<file path="src/rtl/mem_access_ctrl.sv">
// Data-bus access controller: one outstanding transaction per pipeline load/store,
// with stall, load alignment/extension, bus-error, timeout and flush handling.
package defs_pkg;
    typedef enum logic [1:0] {
        BYTE = 2'd0,
        HALF = 2'd1,
        WORD = 2'd2
    } mem_width_e;
endpackage

module mem_access_ctrl
    import defs_pkg::*;
#(
    parameter int unsigned TIMEOUT_CYCLES = 256
) (
    input  logic        clk_i,
    input  logic        rst_ni,
    input  logic        mem_read_i,
    input  logic        mem_write_i,
    input  mem_width_e  mem_width_i,
    input  logic        mem_unsigned_i,
    input  logic [1:0]  mem_byte_idx_i,
    input  logic [31:0] mem_word_addr_i,
    input  logic [31:0] mem_write_data_i,
    input  logic [3:0]  mem_strobe_i,
    input  logic        mem_illegal_i,
    input  logic        flush_i,
    output logic        bus_valid_o,
    input  logic        bus_ready_i,
    output logic [31:0] bus_addr_o,
    output logic [31:0] bus_wdata_o,
    output logic [3:0]  bus_strb_o,
    output logic        bus_we_o,
    input  logic        bus_rvalid_i,
    input  logic [31:0] bus_rdata_i,
    input  logic        bus_err_i,
    output logic        stall_o,
    output logic        done_o,
    output logic        fault_o,
    output logic [31:0] load_data_o
);

    localparam logic [2:0] S_IDLE  = 3'd0;
    localparam logic [2:0] S_REQ   = 3'd1;
    localparam logic [2:0] S_WAIT  = 3'd2;
    localparam logic [2:0] S_DRAIN = 3'd3;
    localparam logic [2:0] S_DONE  = 3'd4;

    localparam int CNT_W = $clog2(TIMEOUT_CYCLES + 2);
    localparam logic [CNT_W-1:0] TO_LIM =
        (TIMEOUT_CYCLES == 0) ? '0 : CNT_W'(TIMEOUT_CYCLES - 1);

    logic [2:0]       state_q, state_d;
    logic [31:0]      addr_q, wdata_q, load_q, load_d, shifted, aligned;
    logic [3:0]       strb_q;
    logic             we_q, uns_q, pend_q, pend_d, fault_q;
    mem_width_e       width_q;
    logic [1:0]       idx_q;
    logic [CNT_W-1:0] cnt_q;
    logic             req, timeout, accept, to_done, to_fault;

    assign req     = mem_read_i | mem_write_i;
    assign timeout = (TIMEOUT_CYCLES != 0) && (cnt_q >= TO_LIM);

    // NOTE: every signal gets a default before the case so no latch is inferred.
    always_comb begin
        state_d  = state_q;
        pend_d   = pend_q;
        accept   = 1'b0;
        to_done  = 1'b0;
        to_fault = 1'b0;
        case (state_q)
            S_IDLE: begin
                // A response still owed by a timed-out access is drained before new work.
                if (pend_q) begin
                    pend_d = 1'b0;
                    if (!bus_rvalid_i) state_d = S_DRAIN;
                end else if (req && !flush_i) begin
                    if (mem_illegal_i) begin
                        state_d  = S_DONE;
                        to_done  = 1'b1;
                        to_fault = 1'b1;
                    end else begin
                        state_d = S_REQ;
                        accept  = 1'b1;
                    end
                end
            end
            S_REQ: begin
                if (flush_i)          state_d = bus_ready_i ? S_DRAIN : S_IDLE;
                else if (bus_ready_i) state_d = S_WAIT;
                else if (timeout) begin
                    state_d  = S_DONE;
                    to_done  = 1'b1;
                    to_fault = 1'b1;
                end
            end
            S_WAIT: begin
                if (flush_i) state_d = bus_rvalid_i ? S_IDLE : S_DRAIN;
                else if (bus_rvalid_i) begin
                    state_d  = S_DONE;
                    to_done  = 1'b1;
                    to_fault = bus_err_i;
                end else if (timeout) begin
                    state_d  = S_DONE;
                    to_done  = 1'b1;
                    to_fault = 1'b1;
                    pend_d   = 1'b1;
                end
            end
            S_DRAIN: if (bus_rvalid_i) state_d = S_IDLE;
            S_DONE:  state_d = S_IDLE;
            default: state_d = S_IDLE;
        endcase
    end

    always_comb begin
        shifted = bus_rdata_i >> {idx_q, 3'b000};
        case (width_q)
            BYTE:    aligned = {{24{~uns_q & shifted[7]}}, shifted[7:0]};
            HALF:    aligned = {{16{~uns_q & shifted[15]}}, shifted[15:0]};
            default: aligned = bus_rdata_i;
        endcase
        load_d = (to_done && !to_fault && !we_q) ? aligned : '0;
    end

    // NOTE: sequential state uses non-blocking assignments only.
    always_ff @(posedge clk_i or negedge rst_ni) begin
        if (!rst_ni) begin
            state_q <= S_IDLE;
            addr_q  <= '0;
            wdata_q <= '0;
            strb_q  <= '0;
            we_q    <= 1'b0;
            width_q <= BYTE;
            uns_q   <= 1'b0;
            idx_q   <= '0;
            cnt_q   <= '0;
            pend_q  <= 1'b0;
            fault_q <= 1'b0;
            load_q  <= '0;
        end else begin
            state_q <= state_d;
            pend_q  <= pend_d;
            fault_q <= to_fault;
            load_q  <= load_d;
            if (state_q == S_IDLE)                              cnt_q <= '0;
            else if (state_q == S_REQ || state_q == S_WAIT)     cnt_q <= cnt_q + 1'b1;
            if (accept) begin
                addr_q  <= mem_word_addr_i;
                wdata_q <= mem_write_data_i;
                strb_q  <= mem_write_i ? mem_strobe_i : 4'b0000;
                we_q    <= mem_write_i;
                width_q <= mem_width_i;
                uns_q   <= mem_unsigned_i;
                idx_q   <= mem_byte_idx_i;
            end
        end
    end

    // Reset gates the IDLE stall term so every output reads 0 while rst_ni is low.
    assign bus_valid_o = (state_q == S_REQ);
    assign bus_addr_o  = bus_valid_o ? addr_q  : '0;
    assign bus_wdata_o = bus_valid_o ? wdata_q : '0;
    assign bus_strb_o  = bus_valid_o ? strb_q  : '0;
    assign bus_we_o    = bus_valid_o & we_q;
    assign stall_o     = (state_q == S_REQ) || (state_q == S_WAIT) ||
                         ((state_q == S_IDLE) && req && !flush_i && rst_ni);
    assign done_o      = (state_q == S_DONE);
    assign fault_o     = done_o & fault_q;
    assign load_data_o = done_o ? load_q : '0;

endmodule

</file>
<file path="config.mk">
export PLATFORM = ihp-sg13g2
export DESIGN_NAME = mem_access_ctrl
export DESIGN_NICKNAME = d
export VERILOG_FILES = /design/src/rtl/mem_access_ctrl.sv
export SDC_FILE = /design/constraint.sdc
export NUM_CORES = 1
export LEC_CHECK = 0
export BUFFER_PORTS_ARGS = -buffer_cell sg13g2_buf_2
export CAP_MARGIN = 5
export CORE_ASPECT_RATIO = 1.25
export CORE_MARGIN = 20
export CORE_UTILIZATION = 47
export DETAILED_ROUTE_END_ITERATION = 12
export GPL_TIMING_DRIVEN = 0
export PLACE_DENSITY = 0.88
export SKIP_CTS_REPAIR_TIMING = 1
export SYNTH_ARGS = -nofsm -noshare
export SYNTH_HDL_FRONTEND = slang
export SYNTH_SLANG_ARGS = --single-unit
</file>
<file path="constraint.sdc">
create_clock -name clk_i -period 1.2 [get_ports clk_i]
set_clock_uncertainty 0.05 [all_clocks]
set_input_delay 0.18 -clock clk_i [delete_from_list [all_inputs] [get_ports clk_i]]
set_output_delay 0.18 -clock clk_i [all_outputs]
set_load 0.005 [all_outputs]
</file>
==> impl_metrics.json <==
{
  "gp_congestion": 0.6189,
  "violations": "fanout limit, setup timing",
  "ant_nets": 0,
  "tap_cells": 0,
  "min_period_ns": 1.656,
  "die_h_um": 209.6,
  "final.setup.tns_ns": -61.67,
  "clock-sinks": 120,
  "grt_max_degree": 17,
  "cts-root-buf": "buf_8",
  "port_buffers": 218,
  "dp_hpwl_um": 21600,
  "place_area_um2": 13220,
  "synth.area.top_cells": "dfrbpq_1 (54%), mux2_1 (12%), and2_1 (9.6%)",
  "rsz0062_at_grt": "yes",
  "wl_metal4_um": 3453,
  "dr.pass1.iters": 5,
  "top_layer_used": "Metal5",
  "yosysSeqAreaShare_pct": 54.35,
  "synth_area_leader_cell": "dfrbpq_1",
  "num_rows": 44,
  "fanout_violations": 1,
  "syn_area_per_cell_um2": 18.72,
  "nNetsFinal": 1184,
  "critPathMaxFanout": 8,
  "maxSlewViolCount": 0,
  "cellPowerDensity_nw_per_um2": 1073,
  "antenna_found_initial": 0,
  "reg2reg_slack_ns": -0.37,
  "path_buf_inv": 6,
  "numCtsBuffers": 49,
  "max_stage_delay_ns": 0.20,
  "cts.clk_slew.worst_paths_ns": 0.02,
  "cpMostUsedCell": "buf_8",
  "status": "finished, violations left",
  "crit_type": "reg2out",
  "gr-total-overflow": 0,
  "yosys.cell_count.top_type": "dfrbpq_1",
  "tightest_slew_ns": 0.3103,
  "stdcell_area_um2": 19050,
  "ir_worst_vdd_mv": 25.31,
  "cp.required_ns": 0.97,
  "hold_viol_final": 0,
  "hp-class": "in2reg",
  "clock_latency_ns": 0.37,
  "htreeDepth": 5,
  "startpoint": "state_q[0]",
  "fin_ws_ns": -0.4557,
  "critPathCapture": "bus_wdata_o[10]",
  "ys_ff_latch": 120,
  "coreArea_um2": 22510,
  "grt_pass1_vias": 5516,
  "cts_tree": "built",
  "slew_headroom_pct": 87.62,
  "clockBufferDepth": 3,
  "maxCapViolations": 0,
  "syn_nets": 692,
  "via_per_inst": 6.426,
  "synth_top_area_share_pct": 54.35,
  "reg2regPathDepth": 12,
  "drcViolationCount": 0,
  "synth_ff_type": "dfrbpq_1",
  "synth_cell_type_count": 31,
  "start_util_pct": 48.05,
  "p_leak_nw": 493.0,
  "critPathArrivalTime_ns": 1.43,
  "cp-end-kind": "output port",
  "syn_to_final_growth_pct": 76.07,
  "die_area_um2": 36830,
  "synth_common_cells": "dfrbpq_1 (120), and2_1 (115), mux2_1 (74), a21oi_1 (29), nand2_1 (29)",
  "grt_pass1_wl_um": 41210,
  "wl_per_cell_um": 36.57,
  "max_freq_ghz": 0.6040,
  "timing.rr.start": "state_q[0]",
  "path_cells": "buf_8, buf_16, nor2b_2, and2_1, buf_8, buf_8, buf_1, and2_1, buf_2",
  "post-place-ws_ns": -0.7579,
  "drive_gt1_share_pct": 35.59,
  "post-route-period-util_pct": 138.0,
  "pin_count": 219,
  "setup_viol": 212,
  "routed-wl-metal3_um": 14920,
  "crit_family": "buffers and inverters",
  "vias": 6914,
  "drt_iter0_markers": 542,
  "syn_inst": 578,
  "grt_use_total_pct": 9.977,
  "slowest_stage": "dfrbpq_2",
  "worstSetupPathDepth": 9,
  "antenna_cells": 0,
  "drt_wl_total_um": 39350,
  "synth_warnings": 1,
  "reg2reg_to": "load_q[22]",
  "wl_metal2_um": 20900,
  "fp.dieW_um": 175.7,
  "worstSetupStartpointType": "flip-flop",
  "finalPower_mw": 20.44,
  "syn-cell-area_um2": 10820
}
[report_power, final]
group          switching [mW]  internal (mW)
Sequential              0.604           7.24
Combinational            2.80           4.14
Clock                    1.69           3.96
Total                    5.09           15.3
[cells in the final DEF, fill, tap and decap left out, types with 6 or more instances in the layout]
master / count
buf_2: 231
dfrbpq_1: 116
and2_1: 114
dlygate4sd3_1: 104
buf_1: 76
mux2_1: 74
buf_8: 62
buf_16: 60
inv_1: 32
nand2_1: 25
o21ai_1: 24
a21oi_1: 22
a22oi_1: 19
nor2_1: 16
a21o_1: 16
a221oi_1: 11
nand3_1: 10
a21oi_2: 8
nor2b_1: 6
nand2b_1: 6
[kinds of logic (layout without fill, tap and decap cells)]
group / Yosys count / in the layout / synth area share (%)
DFF: 120 / 120 / 54.35
buffers and inverters: 70 / 568 / 5.468
AOI/OAI and AO/OA: 100 / 100 / 9.840
and+or+nand+nor: 212 / 212 / 17.44
muxes: 75 / 75 / 12.77
xor gates and xnor gates: 1 / 1 / 0.1342
[flip-flops by register name, summed over array words and instances (netlist names), 2 cells and up]
register	flops
cnt_q	9
width_q	2
state_q	3
wdata_q	32
idx_q	2
load_q	32
addr_q	32
strb_q	4
[per-stage QoR]
step                      utilization, %  cells  hold WS, ns
after floorplan                        -    578       0.2121
after detailed placement           58.70    854       0.2283
after global routing               84.60   1076    -0.003537
after CTS                          65.58    911     -0.08400
final                              84.60   1076     0.008702
after global placement             56.83    796       0.2234
[routing by layer]
layer | GRT usage (%) | vias up
Metal3 | 15.30 | 458
Metal2 | 25.63 | 3377
Metal5 | 0 | -
Metal4 | 0.1335 | 10
Metal1 | - | 3069
[worst min path at each step]
stage,start,end,slack (ns),cells past startpoint
final,mem_write_i,we_q,0.009,3
after detailed placement,cnt_q[3],cnt_q[3],0.23,2
after global routing,mem_write_i,we_q,-0.004,3
after global placement,cnt_q[3],cnt_q[3],0.22,2
after CTS,mem_width_i[1],width_q[1],-0.08,3
after floorplan,cnt_q[3],cnt_q[3],0.21,2
[final cells by class]
type,instances,area [um^2]
buffer,39,994.3
multi-input combinational,388,4427
sequential,120,5886
fill,606,3467
clock inverter,8,43.55
inverter,26,145.2
timing repair buffer,446,6046
clock buffer,49,1504
[worst min-delay path, stage by stage]
cell and delay (ns):
buf_2 0.11, nand2_2 0.04, o21ai_1 0.04
Power figures use the tool's default switching activity.
